<file path="src/rtl/eth_pkg.sv">
// Shared encodings for the GMII/MII receive path: speed modes, preamble/SFD symbols, framer states.
// Pure definitions; no timing or flow-control behaviour.
package eth_pkg;

  localparam logic [1:0] SPD_10   = 2'b00;
  localparam logic [1:0] SPD_100  = 2'b01;
  localparam logic [1:0] SPD_1000 = 2'b10;

  localparam logic [3:0] PREAMBLE_NIB = 4'h5;
  localparam logic [3:0] SFD_NIB      = 4'hD;
  localparam logic [7:0] SFD_BYTE     = 8'hD5;

  typedef enum logic [1:0] {
    ST_IDLE,
    ST_PREAMBLE,
    ST_DATA,
    ST_DROP
  } rx_state_e;

  // 2'b11 is deliberately treated as gigabit.
  function automatic logic is_nib_speed(input logic [1:0] spd);
    return (spd == SPD_10) || (spd == SPD_100);
  endfunction

endpackage

</file>
<file path="src/rtl/rgmii_inband_status.sv">
// Filters RGMII in-band status nibbles; outputs change one cycle after the STATUS_STABLE-th identical sample.
// No backpressure: samples are taken whenever sample_i is high.
module rgmii_inband_status
  import eth_pkg::*;
#(
  parameter int STATUS_STABLE = 4
) (
  input  logic       clk,
  input  logic       rst_n,
  input  logic       sample_i,
  input  logic [3:0] nib_i,
  output logic       link_up_o,
  output logic [1:0] link_speed_o,
  output logic       link_fdx_o
);

  localparam int RW = $clog2(STATUS_STABLE + 1);

  logic [3:0]    cand_q, cand_d;
  logic [RW-1:0] run_q, run_d;
  logic [3:0]    stat_q, stat_d;

  always_comb begin
    cand_d = cand_q;
    run_d  = run_q;
    stat_d = stat_q;
    if (sample_i) begin
      cand_d = nib_i;
      // A zero run length means no candidate yet, so the first sample always starts a run.
      if ((run_q != '0) && (nib_i == cand_q)) begin
        if (run_q != RW'(STATUS_STABLE)) begin
          run_d = run_q + 1'b1;
        end
      end else begin
        run_d = RW'(1);
      end
      if (run_d == RW'(STATUS_STABLE)) begin
        stat_d = nib_i;
      end
    end
  end

  always_ff @(posedge clk or negedge rst_n) begin
    if (!rst_n) begin
      cand_q <= '0;
      run_q  <= '0;
      stat_q <= '0;
    end else begin
      cand_q <= cand_d;
      run_q  <= run_d;
      stat_q <= stat_d;
    end
  end

  assign link_up_o    = stat_q[0];
  assign link_speed_o = stat_q[2:1];
  assign link_fdx_o   = stat_q[3];

endmodule

</file>
<file path="src/rtl/gmii_rx_rate_adapter.sv">
// GMII/MII receive framer: strips preamble, packs nibbles, emits bytes 2 cycles after sample (eof byte 1 cycle after dv fall).
// No backpressure: the output is a strobe stream that must be consumed as produced.
module gmii_rx_rate_adapter
  import eth_pkg::*;
#(
  parameter int MAX_LEN       = 1522,
  parameter int LEN_W         = 11,
  parameter int CNT_W         = 16,
  parameter int STATUS_STABLE = 4
) (
  input  logic             clk,
  input  logic             rst_n,
  input  logic [1:0]       speed_mode,
  input  logic             in_ce,
  input  logic             in_dv,
  input  logic             in_er,
  input  logic [7:0]       in_d,
  output logic             out_valid,
  output logic [7:0]       out_data,
  output logic             out_sof,
  output logic             out_eof,
  output logic             out_err,
  output logic             link_up,
  output logic [1:0]       link_speed,
  output logic             link_fdx,
  output logic [CNT_W-1:0] frame_cnt,
  output logic [CNT_W-1:0] err_cnt
);

  rx_state_e        state_q, state_d;
  logic             nib_mode_q, nib_mode_d;
  logic             nib_phase_q, nib_phase_d;
  logic [3:0]       lo_nib_q, lo_nib_d;
  logic [7:0]       hold_q, hold_d;
  logic             hold_vld_q, hold_vld_d;
  logic             first_q, first_d;
  logic             err_q, err_d;
  logic [LEN_W-1:0] len_q, len_d;

  logic             out_valid_q, out_valid_d;
  logic [7:0]       out_data_q, out_data_d;
  logic             out_sof_q, out_sof_d;
  logic             out_eof_q, out_eof_d;
  logic             out_err_q, out_err_d;
  logic [CNT_W-1:0] frame_cnt_q, frame_cnt_d;
  logic [CNT_W-1:0] err_cnt_q, err_cnt_d;

  logic             byte_done;
  logic [7:0]       new_byte;
  logic             enter_data;
  logic             inc_good;
  logic             inc_bad;
  logic             status_smp;

  always_comb begin
    state_d     = state_q;
    nib_mode_d  = nib_mode_q;
    nib_phase_d = nib_phase_q;
    lo_nib_d    = lo_nib_q;
    hold_d      = hold_q;
    hold_vld_d  = hold_vld_q;
    first_d     = first_q;
    err_d       = err_q;
    len_d       = len_q;
    out_valid_d = 1'b0;
    out_data_d  = '0;
    out_sof_d   = 1'b0;
    out_eof_d   = 1'b0;
    out_err_d   = 1'b0;
    byte_done   = 1'b0;
    new_byte    = in_d;
    enter_data  = 1'b0;
    inc_good    = 1'b0;
    inc_bad     = 1'b0;

    if (in_ce) begin
      case (state_q)
        ST_IDLE: begin
          if (in_dv) begin
            state_d    = ST_PREAMBLE;
            nib_mode_d = is_nib_speed(speed_mode);
            lo_nib_d   = in_d[3:0];
          end
        end

        ST_PREAMBLE: begin
          if (!in_dv) begin
            state_d = ST_IDLE;
          end else if (nib_mode_q) begin
            // lo_nib_q doubles as the previous preamble nibble while hunting for 5-D.
            lo_nib_d = in_d[3:0];
            if ((in_d[3:0] == SFD_NIB) && (lo_nib_q == PREAMBLE_NIB)) begin
              enter_data = 1'b1;
            end
          end else if (in_d == SFD_BYTE) begin
            enter_data = 1'b1;
          end
        end

        ST_DATA: begin
          if (!in_dv) begin
            state_d    = ST_IDLE;
            hold_vld_d = 1'b0;
            if (hold_vld_q) begin
              out_valid_d = 1'b1;
              out_data_d  = hold_q;
              out_sof_d   = first_q;
              out_eof_d   = 1'b1;
              out_err_d   = err_q | nib_phase_q;
              inc_good    = ~(err_q | nib_phase_q);
              inc_bad     = err_q | nib_phase_q;
            end else begin
              inc_bad = 1'b1;
            end
          end else begin
            if (in_er) begin
              err_d = 1'b1;
            end
            if (nib_mode_q) begin
              if (nib_phase_q) begin
                byte_done   = 1'b1;
                new_byte    = {in_d[3:0], lo_nib_q};
                nib_phase_d = 1'b0;
              end else begin
                lo_nib_d    = in_d[3:0];
                nib_phase_d = 1'b1;
              end
            end else begin
              byte_done = 1'b1;
            end

            if (byte_done) begin
              if (hold_vld_q) begin
                out_valid_d = 1'b1;
                out_data_d  = hold_q;
                out_sof_d   = first_q;
                first_d     = 1'b0;
              end
              hold_d     = new_byte;
              hold_vld_d = 1'b1;
              len_d      = len_q + 1'b1;
              if (len_q == LEN_W'(MAX_LEN - 1)) begin
                state_d = ST_DROP;
              end
            end
          end
        end

        ST_DROP: begin
          // The byte that hit the length limit is still held; it closes the frame as bad.
          if (hold_vld_q) begin
            out_valid_d = 1'b1;
            out_data_d  = hold_q;
            out_sof_d   = first_q;
            out_eof_d   = 1'b1;
            out_err_d   = 1'b1;
            inc_bad     = 1'b1;
            hold_vld_d  = 1'b0;
            first_d     = 1'b0;
          end
          if (!in_dv) begin
            state_d = ST_IDLE;
          end
        end

        default: state_d = ST_IDLE;
      endcase

      if (enter_data) begin
        state_d     = ST_DATA;
        nib_phase_d = 1'b0;
        hold_vld_d  = 1'b0;
        first_d     = 1'b1;
        err_d       = 1'b0;
        len_d       = '0;
      end
    end

    frame_cnt_d = frame_cnt_q;
    err_cnt_d   = err_cnt_q;
    if (inc_good && (frame_cnt_q != '1)) begin
      frame_cnt_d = frame_cnt_q + 1'b1;
    end
    if (inc_bad && (err_cnt_q != '1)) begin
      err_cnt_d = err_cnt_q + 1'b1;
    end
  end

  always_ff @(posedge clk or negedge rst_n) begin
    if (!rst_n) begin
      state_q     <= ST_IDLE;
      nib_mode_q  <= 1'b0;
      nib_phase_q <= 1'b0;
      lo_nib_q    <= '0;
      hold_q      <= '0;
      hold_vld_q  <= 1'b0;
      first_q     <= 1'b0;
      err_q       <= 1'b0;
      len_q       <= '0;
      out_valid_q <= 1'b0;
      out_data_q  <= '0;
      out_sof_q   <= 1'b0;
      out_eof_q   <= 1'b0;
      out_err_q   <= 1'b0;
      frame_cnt_q <= '0;
      err_cnt_q   <= '0;
    end else begin
      state_q     <= state_d;
      nib_mode_q  <= nib_mode_d;
      nib_phase_q <= nib_phase_d;
      lo_nib_q    <= lo_nib_d;
      hold_q      <= hold_d;
      hold_vld_q  <= hold_vld_d;
      first_q     <= first_d;
      err_q       <= err_d;
      len_q       <= len_d;
      out_valid_q <= out_valid_d;
      out_data_q  <= out_data_d;
      out_sof_q   <= out_sof_d;
      out_eof_q   <= out_eof_d;
      out_err_q   <= out_err_d;
      frame_cnt_q <= frame_cnt_d;
      err_cnt_q   <= err_cnt_d;
    end
  end

  // Status nibbles are only meaningful between frames with no carrier/error indication.
  assign status_smp = in_ce && (state_q == ST_IDLE) && !in_dv && !in_er;

  rgmii_inband_status #(
    .STATUS_STABLE(STATUS_STABLE)
  ) u_status (
    .clk          (clk),
    .rst_n        (rst_n),
    .sample_i     (status_smp),
    .nib_i        (in_d[3:0]),
    .link_up_o    (link_up),
    .link_speed_o (link_speed),
    .link_fdx_o   (link_fdx)
  );

  assign out_valid = out_valid_q;
  assign out_data  = out_data_q;
  assign out_sof   = out_sof_q;
  assign out_eof   = out_eof_q;
  assign out_err   = out_err_q;
  assign frame_cnt = frame_cnt_q;
  assign err_cnt   = err_cnt_q;

endmodule

</file>
<file path="config.mk">
export PLATFORM = ihp-sg13g2
export DESIGN_NAME = gmii_rx_rate_adapter
export DESIGN_NICKNAME = d
export VERILOG_FILES = /design/src/rtl/eth_pkg.sv /design/src/rtl/rgmii_inband_status.sv /design/src/rtl/gmii_rx_rate_adapter.sv
export SDC_FILE = /design/constraint.sdc
export NUM_CORES = 1
export LEC_CHECK = 0
export BUFFER_PORTS_ARGS = -buffer_cell sg13g2_buf_2
export CORE_UTILIZATION = 55
export DETAILED_ROUTE_END_ITERATION = 10
export PLACE_DENSITY_LB_ADDON = 0.2
export SYNTH_ARGS = -nofsm -noshare
export SYNTH_HDL_FRONTEND = slang
export SYNTH_SLANG_ARGS = --single-unit
export TNS_END_PERCENT = 20
</file>
<file path="constraint.sdc">
create_clock -name clk -period 1.44 [get_ports clk]
set_input_delay 0.216 -clock clk [delete_from_list [all_inputs] [get_ports clk]]
set_output_delay 0.216 -clock clk [all_outputs]
set_load 0.02 [all_outputs]
</file>
<file path="ihp-sg13g2_excerpts/config.mk">
# Excerpt of ihp-sg13g2/config.mk
# The design's config.mk overrides what is set with ?=.
export DONT_USE_CELLS += \
sg13g2_lgcp_1 \
sg13g2_sighold \
sg13g2_slgcp_1 \
sg13g2_dfrbp_2
export CORE_MARGIN ?= 17.5
export PLACE_DENSITY ?= 0.65
export MIN_ROUTING_LAYER    ?= Metal2
export MAX_ROUTING_LAYER    ?= Metal5
</file>
<file path="ihp-sg13g2_excerpts/tech.lef">
# Excerpt of ihp-sg13g2/lef/sg13g2_tech.lef
LAYER Metal2
  TYPE ROUTING ;
  DIRECTION VERTICAL ;
  PITCH 0.48 ;
  WIDTH 0.20 ;
END Metal2
LAYER Metal3
  TYPE ROUTING ;
  DIRECTION HORIZONTAL ;
  PITCH 0.42 ;
  WIDTH 0.20 ;
END Metal3
LAYER Metal4
  TYPE ROUTING ;
  DIRECTION VERTICAL ;
  PITCH 0.48 ;
  WIDTH 0.20 ;
END Metal4
LAYER Metal5
  TYPE ROUTING ;
  DIRECTION HORIZONTAL ;
  PITCH 0.42 ;
  WIDTH 0.20 ;
END Metal5
# Excerpt of ihp-sg13g2/lef/sg13g2_stdcell.lef
SITE CoreSite
  CLASS CORE ;
  SIZE 0.48 BY 3.78 ;
END CoreSite
</file>
<file path="ihp-sg13g2_excerpts/setRC.tcl">
# Excerpt of ihp-sg13g2/setRC.tcl
# Resistance in kohm and capacitance in pF, per um of wire. Final timing uses extracted values instead.
set_layer_rc -layer Metal2 -resistance 2.53519E-03 -capacitance 1.69121E-04
set_layer_rc -layer Metal3 -resistance 1.54329E-03 -capacitance 1.82832E-04
set_layer_rc -layer Metal4 -resistance 6.31424E-04 -capacitance 1.66454E-04
set_layer_rc -layer Metal5 -resistance 6.84051E-04 -capacitance 8.57431E-05
set_wire_rc -signal -resistance 2.07259E-03 -capacitance 1.73072E-04
set_wire_rc -clock -resistance 2.48603E-03 -capacitance 1.44812E-04
</file>
<file path="ihp-sg13g2_excerpts/cells.lib">
/* Parts of the Liberty data used for synthesis and timing (excerpt, values as in the source). It
   holds, for a selection of cell families, the type with the most total area after synthesis (run
   1). It also covers part of the worst setup path after layout (run 1). Delay tables are given for
   some arcs of that path, cut to the rows and columns near its slews and loads. Of an arc's
   conditions, only those that set its delay on the path are kept. Further tables are examples, with
   their first few index points only. Other cells, attributes and tables are omitted. */
/* ihp-sg13g2/lib/sg13g2_stdcell_typ_1p20V_25C.lib */
library (sg13g2_stdcell_typ_1p20V_25C) {
  delay_model : table_lookup;
  capacitive_load_unit (1,pf);
  leakage_power_unit : "1pW";
  time_unit : "1ns";
  voltage_unit : "1V";
  input_threshold_pct_fall : 50;
  input_threshold_pct_rise : 50;
  nom_temperature : 25;
  nom_voltage : 1.2;
  output_threshold_pct_fall : 50;
  output_threshold_pct_rise : 50;
  slew_lower_threshold_pct_fall : 20;
  slew_lower_threshold_pct_rise : 20;
  slew_upper_threshold_pct_fall : 80;
  slew_upper_threshold_pct_rise : 80;
  operating_conditions (sg13g2_stdcell_typ_1p20V_25C) {
    process : 1;
    temperature : 25;
    voltage : 1.2;
  }
  power_lut_template (POWER_7x7ds1) {
    variable_1 : input_transition_time;
    variable_2 : total_output_net_capacitance;
  }
  lu_table_template (TIMING_DELAY_7x7ds1) {
    variable_1 : input_net_transition;
    variable_2 : total_output_net_capacitance;
  }
  power_lut_template (passive_POWER_7x1ds1) {
    variable_1 : input_transition_time;
  }
  cell (sg13g2_buf_2) {
    area : 9.072;
    pin (X) {
      direction : "output";
      function : "A";
      timing () {
        related_pin : "A";
        timing_sense : positive_unate;
        timing_type : combinational;
        cell_fall (TIMING_DELAY_7x7ds1) {
          index_1 ("0.0966, 0.174");
          index_2 ("0.001, 0.0468");
          values ( \
            "0.0973287, 0.160149", \
            "0.121182, 0.185907" \
          );
        }
      }
    }
    pin (A) {
      direction : "input";
      capacitance : 0.00261926;
    }
  }
  cell (sg13g2_dfrbpq_1) {
    area : 48.9888;
    cell_leakage_power : 510.516;
    pin (Q) {
      direction : "output";
      function : "IQ";
      timing () {
        related_pin : "CLK";
        timing_sense : non_unate;
        timing_type : rising_edge;
        cell_rise (TIMING_DELAY_7x7ds1) {
          index_1 ("0.0186, 0.0966");
          index_2 ("0.001, 0.0234, 0.039, 0.0648");
          values ( \
            "0.156312, 0.221556, 0.264872, 0.336742", \
            "0.193883, 0.259702, 0.303134, 0.374646" \
          );
        }
      }
    }
    pin (CLK) {
      direction : "input";
      capacitance : 0.00276968;
      internal_power () {
        rise_power (passive_POWER_7x1ds1) {
          index_1 ("0.0186, 0.0966, 0.174");
          values ( \
            "0.0110468, 0.0106605, 0.0106869" \
          );
        }
      }
    }
    pin (D) {
      direction : "input";
      capacitance : 0.00141962;
    }
    pin (RESET_B) {
      direction : "input";
      capacitance : 0.00508666;
    }
    ff (IQ,IQN) {
      clear : "RESET_B'";
      clocked_on : "CLK";
      next_state : "D";
    }
  }
  cell (sg13g2_mux2_1) {
    area : 18.144;
    cell_leakage_power : 246.339;
    pin (X) {
      direction : "output";
      function : "(!S*A0)+(S*A1)";
      timing () {
        related_pin : "S";
        timing_sense : negative_unate;
        timing_type : combinational;
        when : "(A0 * !A1)";
        cell_fall (TIMING_DELAY_7x7ds1) {
          index_1 ("0.0966, 0.174");
          index_2 ("0.001, 0.0234, 0.039");
          values ( \
            "0.171992, 0.237997, 0.274246", \
            "0.193266, 0.259153, 0.295551" \
          );
        }
      }
      internal_power () {
        related_pin : "S";
        rise_power (POWER_7x7ds1) {
          index_1 ("0.0186, 0.0966, 0.174");
          index_2 ("0.001, 0.0234");
          values ( \
            "0.00907677, 0.00945737", \
            "0.00898543, 0.00934673", \
            "0.00895423, 0.00924473" \
          );
        }
      }
    }
    pin (A0) {
      direction : "input";
      capacitance : 0.00278055;
    }
    pin (A1) {
      direction : "input";
      capacitance : 0.00288461;
    }
    pin (S) {
      direction : "input";
      capacitance : 0.00505031;
    }
  }
  cell (sg13g2_nand3b_1) {
    area : 12.7008;
    pin (Y) {
      direction : "output";
      function : "!(!A_N*B*C)";
      timing () {
        related_pin : "A_N";
        timing_sense : positive_unate;
        timing_type : combinational;
        cell_fall (TIMING_DELAY_7x7ds1) {
          index_1 ("0.0186, 0.0966");
          index_2 ("0.001, 0.0234");
          values ( \
            "0.0761481, 0.214057", \
            "0.107709, 0.245637" \
          );
        }
      }
    }
    pin (A_N) {
      direction : "input";
      capacitance : 0.00222256;
    }
    pin (B) {
      direction : "input";
      capacitance : 0.00297309;
    }
    pin (C) {
      direction : "input";
      capacitance : 0.00298984;
    }
  }
  cell (sg13g2_xor2_1) {
    area : 14.5152;
    cell_leakage_power : 184.817;
    pin (X) {
      direction : "output";
      function : "(A^B)";
    }
    pin (A) {
      direction : "input";
      capacitance : 0.00574527;
    }
    pin (B) {
      direction : "input";
      capacitance : 0.00513561;
    }
  }
}
</file>
== Cells and area after synthesis (run 1), for the excerpt's cell types ==
{| class="wikitable"
|+ Instances and area
! cell type !! count !! area of all instances (µm²)
|-
| dfrbpq_1 || 85 || 4164.0
|-
| mux2_1 || 31 || 562.5
|-
| xor2_1 || 21 || 304.8
|-
| nand3b_1 || 2 || 25.4
|-
| buf_2 || 1 || 9.1
|-
| other types (25) || 233 || 2170.0
|-
| all cells || 373 || 7235.8
|}

== Worst setup path after layout (run 1), arc by arc ==
Loads are pin plus wire capacitance. Wire resistance can move a delay away from a plain table lookup.

* Path kind: reg-to-reg
* Clock arrival at the launching flip-flop: 0.3293 ns

{| class="wikitable"
|+ Arc by arc
! cell type !! timing arc !! edge in and out !! input wire delay (ns) !! input transition (ns) !! fanout !! output load (pF) !! cell delay (ns) !! output arrival (ns)
|-
| dfrbpq_1 || CLK -> Q || rise -> rise || 0.0000 || 0.0338 || 7 || 0.0310 || 0.2498 || 0.5791
|-
| nor2b_1 || B_N -> Y || rise -> rise || 0.0004 || 0.1312 || 3 || 0.0122 || 0.1807 || 0.7602
|-
| nand4_1 || D -> Y || rise -> fall || 0.0002 || 0.1281 || 1 || 0.0051 || 0.1494 || 0.9098
|-
| buf_2 || A -> X || fall -> fall || 0.0001 || 0.1041 || 6 || 0.0312 || 0.1407 || 1.0506
|-
| nand3b_1 || A_N -> Y || fall -> fall || 0.0005 || 0.0612 || 3 || 0.0176 || 0.1951 || 1.2462
|-
| nor3_2 || C -> Y || fall -> rise || 0.0003 || 0.1691 || 2 || 0.0116 || 0.1356 || 1.3821
|-
| mux2_1 || S -> X || rise -> fall || 0.0001 || 0.1236 || 1 || 0.0027 || 0.1844 || 1.5666
|}

* Data arrival time: 1.5666 ns
* Required time: 1.6573 ns
* Path slack: 0.0908 ns

==> metrics.md, run 1 <==
| Metric | Value |
|---|---|
| Sequential power share | 65.7% |
| Period utilization | 93.7% |
| Mean number of vias per cell | 5.98 |
| Endpoints failing hold | 0 |
| Drt wl/cell | 23.6 µm |
| DP Area | 8000 µm² |
| CP max stage delay | around 0.25 ns |
| Worst-margin pin slew | 0.310 ns |
| Tap Count | 0 |
| HP Class | input pin to flip-flop |
| Iter 0 DRT Violations | ~180 |
| Yosys cell types | 30 |
| Slew HR | 87.6% |
| Sink Count | 85 |
| TritonCTS Buffers | 17 |
| Reg2reg end | frame_cnt[14] |
| Residual DRC | 0 |
| Post-synthesis cell count | 373 |
| #FFs+latches synth | 85 |
| XOR/XNOR Fraction of Synth Area | 7.22% |
| Largest family of logic cells by synthesized area | simple AND/OR/NAND/NOR gates |
| CTS root buf | buf_4 |
| CTS tree | built |
| # setup viols final | 0 |
| Hold_buf cts | 0 |
| Hold EP | err_q |
| Initial Util | between 50% and 60% |
| Clock latency on the worst-skew pair | about 0.33 ns |
| Top sig layer | Metal4 |
| P_leak | around 0.31 µW |
| Share of cells above drive strength 1 | 19.0% |
| Switching share of total power | between 10% and 20% |
| Combinational power share | 6.5% |
| Critical path's slowest cell | dfrbpq_1 |
| Yosys synthesis warning count | 1 |
| Compound-Gate Fraction of Synth Area | 4.76% |
| Post-DP HPWL | 8760 µm |
| Register area share after synthesis | 57.5% |
| Mux share of post-synthesis cell area | 7.77% |
| Setup CP Type | flip-flop to flip-flop |
| Hold Startpoint | in_er |
| Worst hold slack | ~0.1 ns |
| R2R Path Start | state_q[1] |
| Area Growth Syn to Fin | 16.8% |
| Max-slew violation count | 0 |
| Largest net degree at the start of global routing | 17 |
| Unrepaired setup endpoints after global routing | no |
| Design area | 8450 µm² |
| Syn_nets | 388 |
| Worst Setup End Kind | flip-flop |
| Worst-path fanout max | 7 |
| Via Count | 2928 |
| Row count | 29 |
| Layout Nets | 496 |
| ANT nets after route | 0 |
| Fin crit period | 1.35 ns |
| Int Power | 4390 µW |
| WP buf/inv | 1 |
| Core area | 12500 µm² |
| Setup repair bufs after CTS | 0 |
| Die X | 150 µm |
| Setup Skew | 0.00288 ns |
| PostCTS Resize Cnt | 0 |
| Wire length on Metal2 | 6400 µm |
| Psw | about 860 µW |
| Vias in the first global route | 2979 |
| Max-fanout violation count | 1 |
| Max-cap violations | 0 |
| Io pins | 63 |
| Cell area after synthesis | a little over 7000 µm² |
| Clock slew at reported path FFs | 0.04 ns |
| GPL Wtd Cong | 0.465 |
| Metal4 wire len | 289 µm |
| Status | finished with violations |
| F_max | approximately 740 MHz |
| Final WL | 11600 µm |
| R2R Setup Slk | approximately 0.09 ns |
| Total negative slack | 0 ns |
| Initial antenna violation count | 0 |
| Worst Reg-to-Reg Cells | 6 |
| H-tree levels | 4 |
| Drt pass-1 iters | 4 |
| Hold depth | 3 |
| Overall routing resource usage | 7.26% |
| Die height | between 100 and 150 µm |
| Synth Flop Type | dfrbpq_1 |
| CTS max path bufs | 2 |
| Failing checks | fanout limit |
| Diodes inserted | 0 |
| Simple-gate share of the synthesized area | 20.2% |
| First-pass GRT wire length | 18500 µm |
| Final core occ | 67.5% |
| Syn_area_per_cell | 19.4 µm² |
| Data arrival, critical path | between 1.5 and 2 ns |
| Port Buf Inserts | 61 |
| Req. time, crit path | ~1.7 ns |
| Critical path's top delay family | simple AND/OR/NAND/NOR gates |
| Clock power share | 27.8% |
| Global route overflow | 0 |
| Die area | 22400 µm² |
| Cell Pwr Density | 621 nW/µm² |
| Critical Path Start Type | flip-flop |
| Crit path cell chain | nor2b_1 -> nand4_1 -> buf_2 -> nand3b_1 -> nor3_2 -> mux2_1 |
| Worst vdd ir | 6.38 mV |
| Metal3 WL | just under 5000 µm |
==> registers in the layout (all words and copies together), names as in the netlist, 2 cells and up <==
signal           count
err_cnt             16
frame_cnt           16
len_q               11
hold_q               8
out_data             8
lo_nib_q             4
u_status.cand_q      4
u_status.stat_q      4
u_status.run_q       3
state_q              2
==> final cells by class <==
type                            instances  area [µm²]
Sequential cell                        85        4160
Fill cell                             576        4070
Multi-Input combinational cell        263        2890
Timing Repair Buffer                   98         855
Clock buffer                           17         392
Inverter                               16        87.1
Clock inverter                         11        59.9
==> layer usage <==
| layer | GRT usage, % | up-vias |
|---|---|---|
| Metal3 | 10.7 | 54 |
| Metal4 | 0.0617 | 0 |
| Metal5 | 0 | - |
| Metal1 | - | 1567 |
| Metal2 | 19.2 | 1307 |
==> through the flow <==
stage                     setup WS (ns)  std cells  total power [µW]
after global placement           0.0907        462              3800
after floorplan                  0.0924        373              3680
after global routing             0.0184        490              5430
after detailed placement         0.0212        462              3820
after CTS                        0.0532        490              5290
final                            0.0908        490              5250
==> worst max-delay path by stage <==
| stage | from | to | slack [ns] | cells past startpoint |
|---|---|---|---|---|
| final | state_q[1] | frame_cnt[14] | 0.09 | 6 |
| after global routing | state_q[1] | frame_cnt[14] | 0.02 | 6 |
| after CTS | state_q[1] | frame_cnt[14] | 0.05 | 6 |
| after detailed placement | in_ce | frame_cnt[14] | 0.02 | 7 |
| after global placement | in_ce | frame_cnt[10] | 0.09 | 7 |
| after floorplan | in_dv | u_status.stat_q[0] | 0.09 | 6 |
==> worst reg2reg max path, delay by kind of cell (launching register included) <==
kind	cells	stage delay (ns)
buffers and inverters	1	0.14
DFF	1	0.25
muxes	1	0.18
and+or+nand+nor	4	0.67
==> cell families (layout without fill, tap and decap cells) <==
kind of cell    after synthesis  in the layout
simple gates                159            159
flops                        85             85
compound gates               37             37
xor+xnor                     36             36
mux                          31             31
buf+inv                      25            142
==> power by group through the flow <==
stage | clock, µW | combinational [µW] | sequential (µW)
after floorplan | 0 | 210 | 3470
after global placement | 0 | 325 | 3480
after detailed placement | 0 | 338 | 3480
after CTS | 1500 | 342 | 3450
after global routing | 1590 | 378 | 3470
final | 1460 | 339 | 3450
==> placed cells by master, fill, tap and decap left out, types with 3 or more instances in the layout <==
cell type / instances
nand3_1: 15
nand2_1: 28
buf_1: 27
and2_1: 14
nor3_1: 13
nor2_1: 36
nor4_2: 3
dfrbpq_1: 85
buf_8: 17
nor2b_1: 6
o21ai_1: 12
xnor2_1: 15
nor4_1: 5
and3_1: 4
nand4_1: 10
xor2_1: 21
a21oi_1: 22
inv_1: 27
buf_2: 70
nand2b_1: 12
and4_1: 5
mux2_1: 31
==> Yosys cell counts, drive strengths merged (10+ instances only) <==
library cell / number / share of area, %
dfrbpq: 85 / 58
nor2: 36 / 3.6
mux2: 31 / 7.8
nand2: 28 / 2.8
a21oi: 22 / 2.8
xor2: 21 / 4.2
inv: 16 / 1.2
nand3: 15 / 1.9
xnor2: 15 / 3.0
and2: 14 / 1.8
nor3: 14 / 1.9
nand2b: 13 / 1.7
o21ai: 12 / 1.5
nand4: 10 / 1.5
Note: power is estimated with default switching activity, not from simulation.
==> run 2: changes to the inputs <==
- CORE_UTILIZATION: 55 -> 40
==> run 2 against run 1 <==
- the run still ends with fanout limit unresolved
- wire length up 0.22%
- non-clock buffer count unchanged
- sequential share of layout area up 0.13 points
- highest routed layer unchanged
==> metrics.md, run 2 (same netlist as run 1, synthesis figures left out) <==
| Metric | Value |
|---|---|
| Cell Pwr Density | 623 nW/µm² (+0.34%) |
| Vias in the first global route | 3005 (+0.87%) |
| Residual DRC | 0 (unchanged) |
| Fin crit period | 1.31 ns (-0.0411 ns) |
| Largest net degree at the start of global routing | 17 (unchanged) |
| Worst Reg-to-Reg Cells | 6 (unchanged) |
| Via Count | 2799 (-4.4%) |
| Drt wl/cell | 23.6 µm (+0.22%) |
| CTS tree | built |
| H-tree levels | 4 (unchanged) |
| Setup Skew | 0.00352 ns (+0.000642 ns) |
| Filler cell count | 1038 (+80%) |
| Sink Count | 85 (unchanged) |
| Drt pass-1 iters | 4 (unchanged) |
| Core area | 17700 µm² (+41%) |
| Combinational power share | 6.3% (-0.2 points) |
| Most frequent cells in the layout | dfrbpq_1, buf_2, nor2_1, buf_1, mux2_1 |
| Metal4 wire len | 39 µm (-87%) |
| Layout Nets | 496 (unchanged) |
| Req. time, crit path | 1.65 ns (about the same) |
| Final WL | 11600 µm (+0.22%) |
| Port Buf Inserts | 61 (unchanged) |
| Clock latency on the worst-skew pair | 0.33 ns (about the same) |
| R2R Setup Slk | 0.13 ns (+0.04 ns) |
| Int Power | 4390 µW (about the same) |
| Metal3 WL | 5210 µm (+7.1%) |
| Row count | 35 (+21%) |
| GR Util Metal3 | 9.10% (-1.6 points) |
| Pre-CTS setup slack | 0.0330 ns (+0.0118 ns) |
| GPL Wtd Cong | 0.462 (-0.64%) |
| Unrepaired setup endpoints after global routing | yes |
| Worst vdd ir | 6.37 mV (about the same) |
| Max-fanout violation count | 1 (unchanged) |
| # setup viols final | 0 (unchanged) |
| Final core occ | 47.6% (-20 points) |
| Hold EP | nib_mode_q |
| CP max stage delay | 0.23 ns (-0.02 ns) |
| First-pass GRT wire length | 18800 µm (+1.9%) |
| WP buf/inv | 1 (unchanged) |
| Slew HR | 86.8% (-0.81 points) |
| TritonCTS Buffers | 17 (unchanged) |
| Endpoints failing hold | 0 (unchanged) |
| Die area | 28700 µm² (+28%) |
| Wire length on Metal2 | 6330 µm (-1.1%) |
| HP Class | input pin to flip-flop |
| Reg2reg end | frame_cnt[14] |
| Tap Count | 0 (unchanged) |
| Worst Setup End Kind | flip-flop |
| Grt Metal4 use | 0% (-0.062 points) |
| CTS root buf | buf_4 |
| Failing checks | fanout limit |
| Post-DP HPWL | 8860 µm (+1.2%) |
| Sequential power share | 65.7% (about the same) |
| Share of cells above drive strength 1 | 18.0% (-1.0 points) |
| F_max | 764 MHz (+3.1%) |
| Status | finished with violations |
| CTS max path bufs | 2 (unchanged) |
| Initial Util | 40.8% (-17 points) |
| Iter 0 DRT Violations | 81 (-54%) |
| Max-slew violation count | 0 (unchanged) |
| Crit path cell chain | nor2_1 -> nand4_1 -> buf_1 -> nand3b_1 -> nor3_2 -> mux2_1 |
| Final Power | 5250 µW (about the same) |
| Placed cells | 462 (unchanged) |
| Data arrival, critical path | 1.52 ns (-0.05 ns) |
| Clock slew at reported path FFs | 0.04 ns (about the same) |
| Most used routing layer | Metal2 |
| Setup CP Type | flip-flop to flip-flop |
| Worst-margin pin slew | 0.331 ns (+0.0204 ns) |
| Die height | 169 µm (+13%) |
| Area Growth Syn to Fin | 16.5% |
| Critical Path Start Type | flip-flop |
| Psw | 869 µW (+0.69%) |
| Mean number of vias per cell | 5.71 (-4.4%) |
| ANT nets after route | 0 (unchanged) |
| Finished Layout Cells | 490 (unchanged) |
| Max-cap violations | 0 (unchanged) |
| Diodes inserted | 0 (unchanged) |
| Global route overflow | 0 (unchanged) |
| Worst hold slack | 0.0982 ns (-0.00267 ns) |
| GR Util Metal2 | 14.3% (-4.9 points) |
| Hold depth | 3 (unchanged) |
| Overall routing resource usage | 5.71% (-1.5 points) |
| Worst-path fanout max | 7 (unchanged) |
| Most common cell after layout, fill and taps aside | dfrbpq_1 |
| Die X | 169 µm (+13%) |
| Initial antenna violation count | 0 (unchanged) |
| Hold_buf cts | 0 (unchanged) |
| Critical path's slowest cell | dfrbpq_1 |
| Switching share of total power | 16.5% (+0.10 points) |
| Post-route worst setup slack | 0.132 ns (+0.0411 ns) |
| P_leak | 0.623 µW (+100%) |
| Clock power share | 28.0% (+0.2 points) |
| Io pins | 63 (unchanged) |
| Critical path's top delay family | simple AND/OR/NAND/NOR gates |
| Hold Startpoint | speed_mode[1] |
| R2R Path Start | nib_phase_q |
| Period utilization | 90.8% (-2.9 points) |
[run 2: cell count changes in the layout (fill, tap and decap cells not counted)]
cell     change
nor2b_1      -1
nor2b_2      +1
buf_1        +6
buf_8        -1
buf_2        -5
[run 2: worst max path at each step]
stage / slack (ns) / cells after the start / end / start
after floorplan: 0.09 / 6 / u_status.stat_q[0] / in_dv
final: 0.13 / 6 / frame_cnt[14] / nib_phase_q
after global routing: -0.001 / 5 / u_status.stat_q[2] / state_q[1]
after global placement: 0.04 / 7 / frame_cnt[10] / in_ce
after detailed placement: 0.03 / 7 / frame_cnt[14] / in_ce
after CTS: 0.09 / 6 / frame_cnt[14] / state_q[0]
[run 2: cell type report]
class                   instances  area (µm²)  area share, %
clock buffers                  17         392           4.65
multi-input cells             263        2900           34.4
repair buffers                 98         829           9.84
flip-flops and latches         85        4160           49.4
clock inverters                11        59.9          0.710
inverters                      16        87.1           1.03
[run 2: per-stage QoR]
| step | cell area (µm²) | TNS [ns] |
|---|---|---|
| final | 8430 | 0 |
| after global routing | 8430 | -0.00104 |
| after CTS | 8430 | 0 |
| after detailed placement | 7970 | 0 |
| after global placement | 7970 | 0 |
| after floorplan | 7240 | 0 |
[run 2: power groups by stage]
stage	sequential [µW]	combinational, µW	clock, µW
2_1_floorplan	3470	210	0
3_3_place_gp	3480	328	0
3_5_place_dp	3490	332	0
4_1_cts	3450	335	1510
5_1_grt	3470	370	1590
6_report	3450	331	1470
[run 2: worst min-delay path, delay by kind of cell]
family	cells	cell delay [ns]
multiplexers	1	0.10
buffers and inverters	2	0.08
[run 2: timing repair]
action | in CTS | in global routing
gates resized for setup | 0 | 1
setup endpoints to repair | 0 | 2
setup buffers | 0 | 0
[run 2: metal layers]
| layer | vias to the layer above | part of all wire (%) |
|---|---|---|
| Metal1 | 1575 | - |
| Metal2 | 1212 | 55 |
| Metal3 | 12 | 45 |
| Metal4 | 0 | 0.34 |
| Metal5 | - | 0 |
==> run 3: changes to the inputs <==
- REMOVE_ABC_BUFFERS: default -> 1
==> run 3 against run 2 <==
- the flow still finishes with violations (fanout limit)
- first-iteration DRC count up 110%
- combinational power up 2%
- critical path depth up 1
- sequential share of layout area down 0.45 points
- utilization up 0.44 points
- setup slack worse by 0.040 ns
- flip-flop and latch count unchanged
- total power up 0.25%
- maximum frequency down 3.0%
- final area up 0.93%
==> metrics.md, run 3 (same netlist as run 1, synthesis figures left out) <==
| Metric | Value |
|---|---|
| Status | finished with violations |
| Failing checks | fanout limit |
| Worst vdd ir | 5.65 mV (-11%) |
| HP Class | input pin to flip-flop |
| Die area | 28700 µm² (unchanged) |
| CTS max path bufs | 2 (unchanged) |
| Metal4 wire len | 166 µm (+330%) |
| Max-slew violation count | 0 (unchanged) |
| H-tree levels | 4 (unchanged) |
| Drt wl/cell | 24.0 µm (+1.6%) |
| Period utilization | 93.6% (+2.8 points) |
| Overall routing resource usage | 5.88% (+0.17 points) |
| Worst-margin pin slew | 0.268 ns (-0.0629 ns) |
| Max-cap violations | 0 (unchanged) |
| Critical path's slowest cell | dfrbpq_1 |
| First-pass GRT wire length | 19200 µm (+1.9%) |
| Clock slew at reported path FFs | 0.04 ns (about the same) |
| WP depth | 7 (+1) |
| Worst-path fanout max | 8 (+1) |
| Final Power | 5270 µW (+0.25%) |
| Largest net degree at the start of global routing | 17 (unchanged) |
| Data arrival, critical path | 1.56 ns (+0.04 ns) |
| Core area | 17700 µm² (unchanged) |
| Initial antenna violation count | 0 (unchanged) |
| Worst Setup End Kind | flip-flop |
| Die X | 169 µm (unchanged) |
| Total negative slack | 0 ns (unchanged) |
| Hold depth | 3 (unchanged) |
| Placed cells | 470 (+1.7%) |
| Pre-CTS setup slack | 0.0640 ns (+0.0310 ns) |
| Worst Reg-to-Reg Cells | 7 (+1) |
| Reg2reg end | len_q[1] |
| Metal3 WL | 5450 µm (+4.5%) |
| Mean number of vias per cell | 5.85 (+2.3%) |
| Die height | 169 µm (unchanged) |
| Tap Count | 0 (unchanged) |
| CTS root buf | buf_4 |
| Unrepaired setup endpoints after global routing | no |
| Wire length on Metal2 | 6370 µm (+0.57%) |
| Residual DRC | 0 (unchanged) |
| GPL Wtd Cong | 0.465 (+0.56%) |
| Top sig layer | Metal4 |
| Via Count | 2917 (+4.2%) |
| F_max | 742 MHz (-3.0%) |
| Share of cells above drive strength 1 | 18.6% (+0.68 points) |
| Hold Startpoint | in_er |
| Area Growth Syn to Fin | 17.6% |
| Post-DP HPWL | 9070 µm (+2.4%) |
| P_leak | 0.614 µW (-1.4%) |
| Critical path's top delay family | simple AND/OR/NAND/NOR gates |
| Filler cell count | 1058 (+1.9%) |
| Setup Skew | 0.00509 ns (+0.00157 ns) |
| Finished Layout Cells | 499 (+1.8%) |
| Most frequent cells in the layout | dfrbpq_1, buf_2, nor2_1, buf_1, mux2_1 |
| Clock latency on the worst-skew pair | 0.33 ns (about the same) |
| TritonCTS Buffers | 17 (unchanged) |
| Drt pass-1 iters | 4 (unchanged) |
| R2R Setup Slk | 0.09 ns (-0.04 ns) |
| Fin crit period | 1.35 ns (+0.0404 ns) |
| Sink Count | 85 (unchanged) |
| CP max stage delay | 0.26 ns (+0.03 ns) |
| ANT nets after route | 0 (unchanged) |
| Slew HR | 89.3% (+2.5 points) |
| Diodes inserted | 0 (unchanged) |
| Iter 0 DRT Violations | 169 (+110%) |
| # setup viols final | 0 (unchanged) |
| Design area | 8510 µm² (+0.93%) |
| Req. time, crit path | 1.65 ns (about the same) |
| Layout Nets | 505 (+1.8%) |
| Most common cell after layout, fill and taps aside | dfrbpq_1 |
| Row count | 35 (unchanged) |
| CTS tree | built |
| Initial Util | 40.8% (unchanged) |
| Setup CP Type | flip-flop to flip-flop |
| Global route overflow | 0 (unchanged) |
| Final WL | 12000 µm (+3.4%) |
| Endpoints failing hold | 0 (unchanged) |
| Port Buf Inserts | 61 (unchanged) |
| Critical Path Start Type | flip-flop |
| Max-fanout violation count | 1 (unchanged) |
| Post-route worst setup slack | 0.0914 ns (-0.0404 ns) |
| R2R Path Start | state_q[0] |
| DP Area | 8040 µm² (+0.84%) |
| Vias in the first global route | 3069 (+2.1%) |
| Hold EP | err_q |
| WP buf/inv | 2 (+1) |
| Crit path cell chain | buf_2 -> nor2b_1 -> and3_1 -> nand2b_1 -> a21oi_1 -> buf_2 -> o21ai_1 |
| Crit-path most repeated cell | buf_2 |
| Io pins | 63 (unchanged) |
| Cell Pwr Density | 619 nW/µm² (-0.67%) |
## run 3: changes by cell type in the layout (fill, tap and decap cells not counted), sizes merged
cell / previous run / this run
buf: 115 / 124
## run 3: routing by layer
metal,vias to the layer above,track usage [%]
Metal2,1303,14.3
Metal5,-,0
Metal4,0,0
Metal3,28,9.71
Metal1,1586,-
## run 3: cell type report
| type | instances | area (µm²) | area share (%) |
|---|---|---|---|
| clock buffer | 17 | 392 | 4.61 |
| clock inverter | 11 | 59.9 | 0.704 |
| inverter | 16 | 87.1 | 1.02 |
| multi-input combinational | 263 | 2890 | 34.0 |
| sequential | 85 | 4160 | 48.9 |
| timing repair buffer | 107 | 911 | 10.7 |
## run 3: worst reg2reg max path, stage by stage, from the launching register on
cell and delay (ns):
dfrbpq_1 0.26, buf_2 0.15, nor2b_1 0.13, and3_1 0.17, nand2b_1 0.08, a21oi_1 0.18, buf_2 0.19, o21ai_1 0.08
## run 3: power breakdown
part           total (µW)  internal (µW)  switching (µW)
sequential           3450           3360            90.1
combinational         339            169             171
clock                1480            860             616
## run 3: through the flow
| step | hold slack (ns) | util, % |
|---|---|---|
| after floorplan | 0.254 | - |
| after global placement | 0.266 | 45.4 |
| after detailed placement | 0.266 | 45.4 |
| after CTS | 0.0889 | 47.9 |
| after global routing | 0.0832 | 48.0 |
| final | 0.0917 | 48.0 |
## run 3: how the worst max path moves through the flow
stage	slack, ns	start	end
after detailed placement	0.06	in_ce	frame_cnt[10]
final	0.09	state_q[0]	len_q[1]
after global placement	0.10	in_ce	frame_cnt[10]
after floorplan	-0.34	state_q[0]	len_q[10]
after global routing	0.004	state_q[0]	len_q[1]
after CTS	0.07	state_q[1]	frame_cnt[14]
## run 3: what timing repair did
item	4_1_cts	5_1_grt
setup endpoints to repair	0	7
gates resized for setup	0	0
hold buffers	0	0
hold endpoints to repair	0	0
setup buffers	0	1
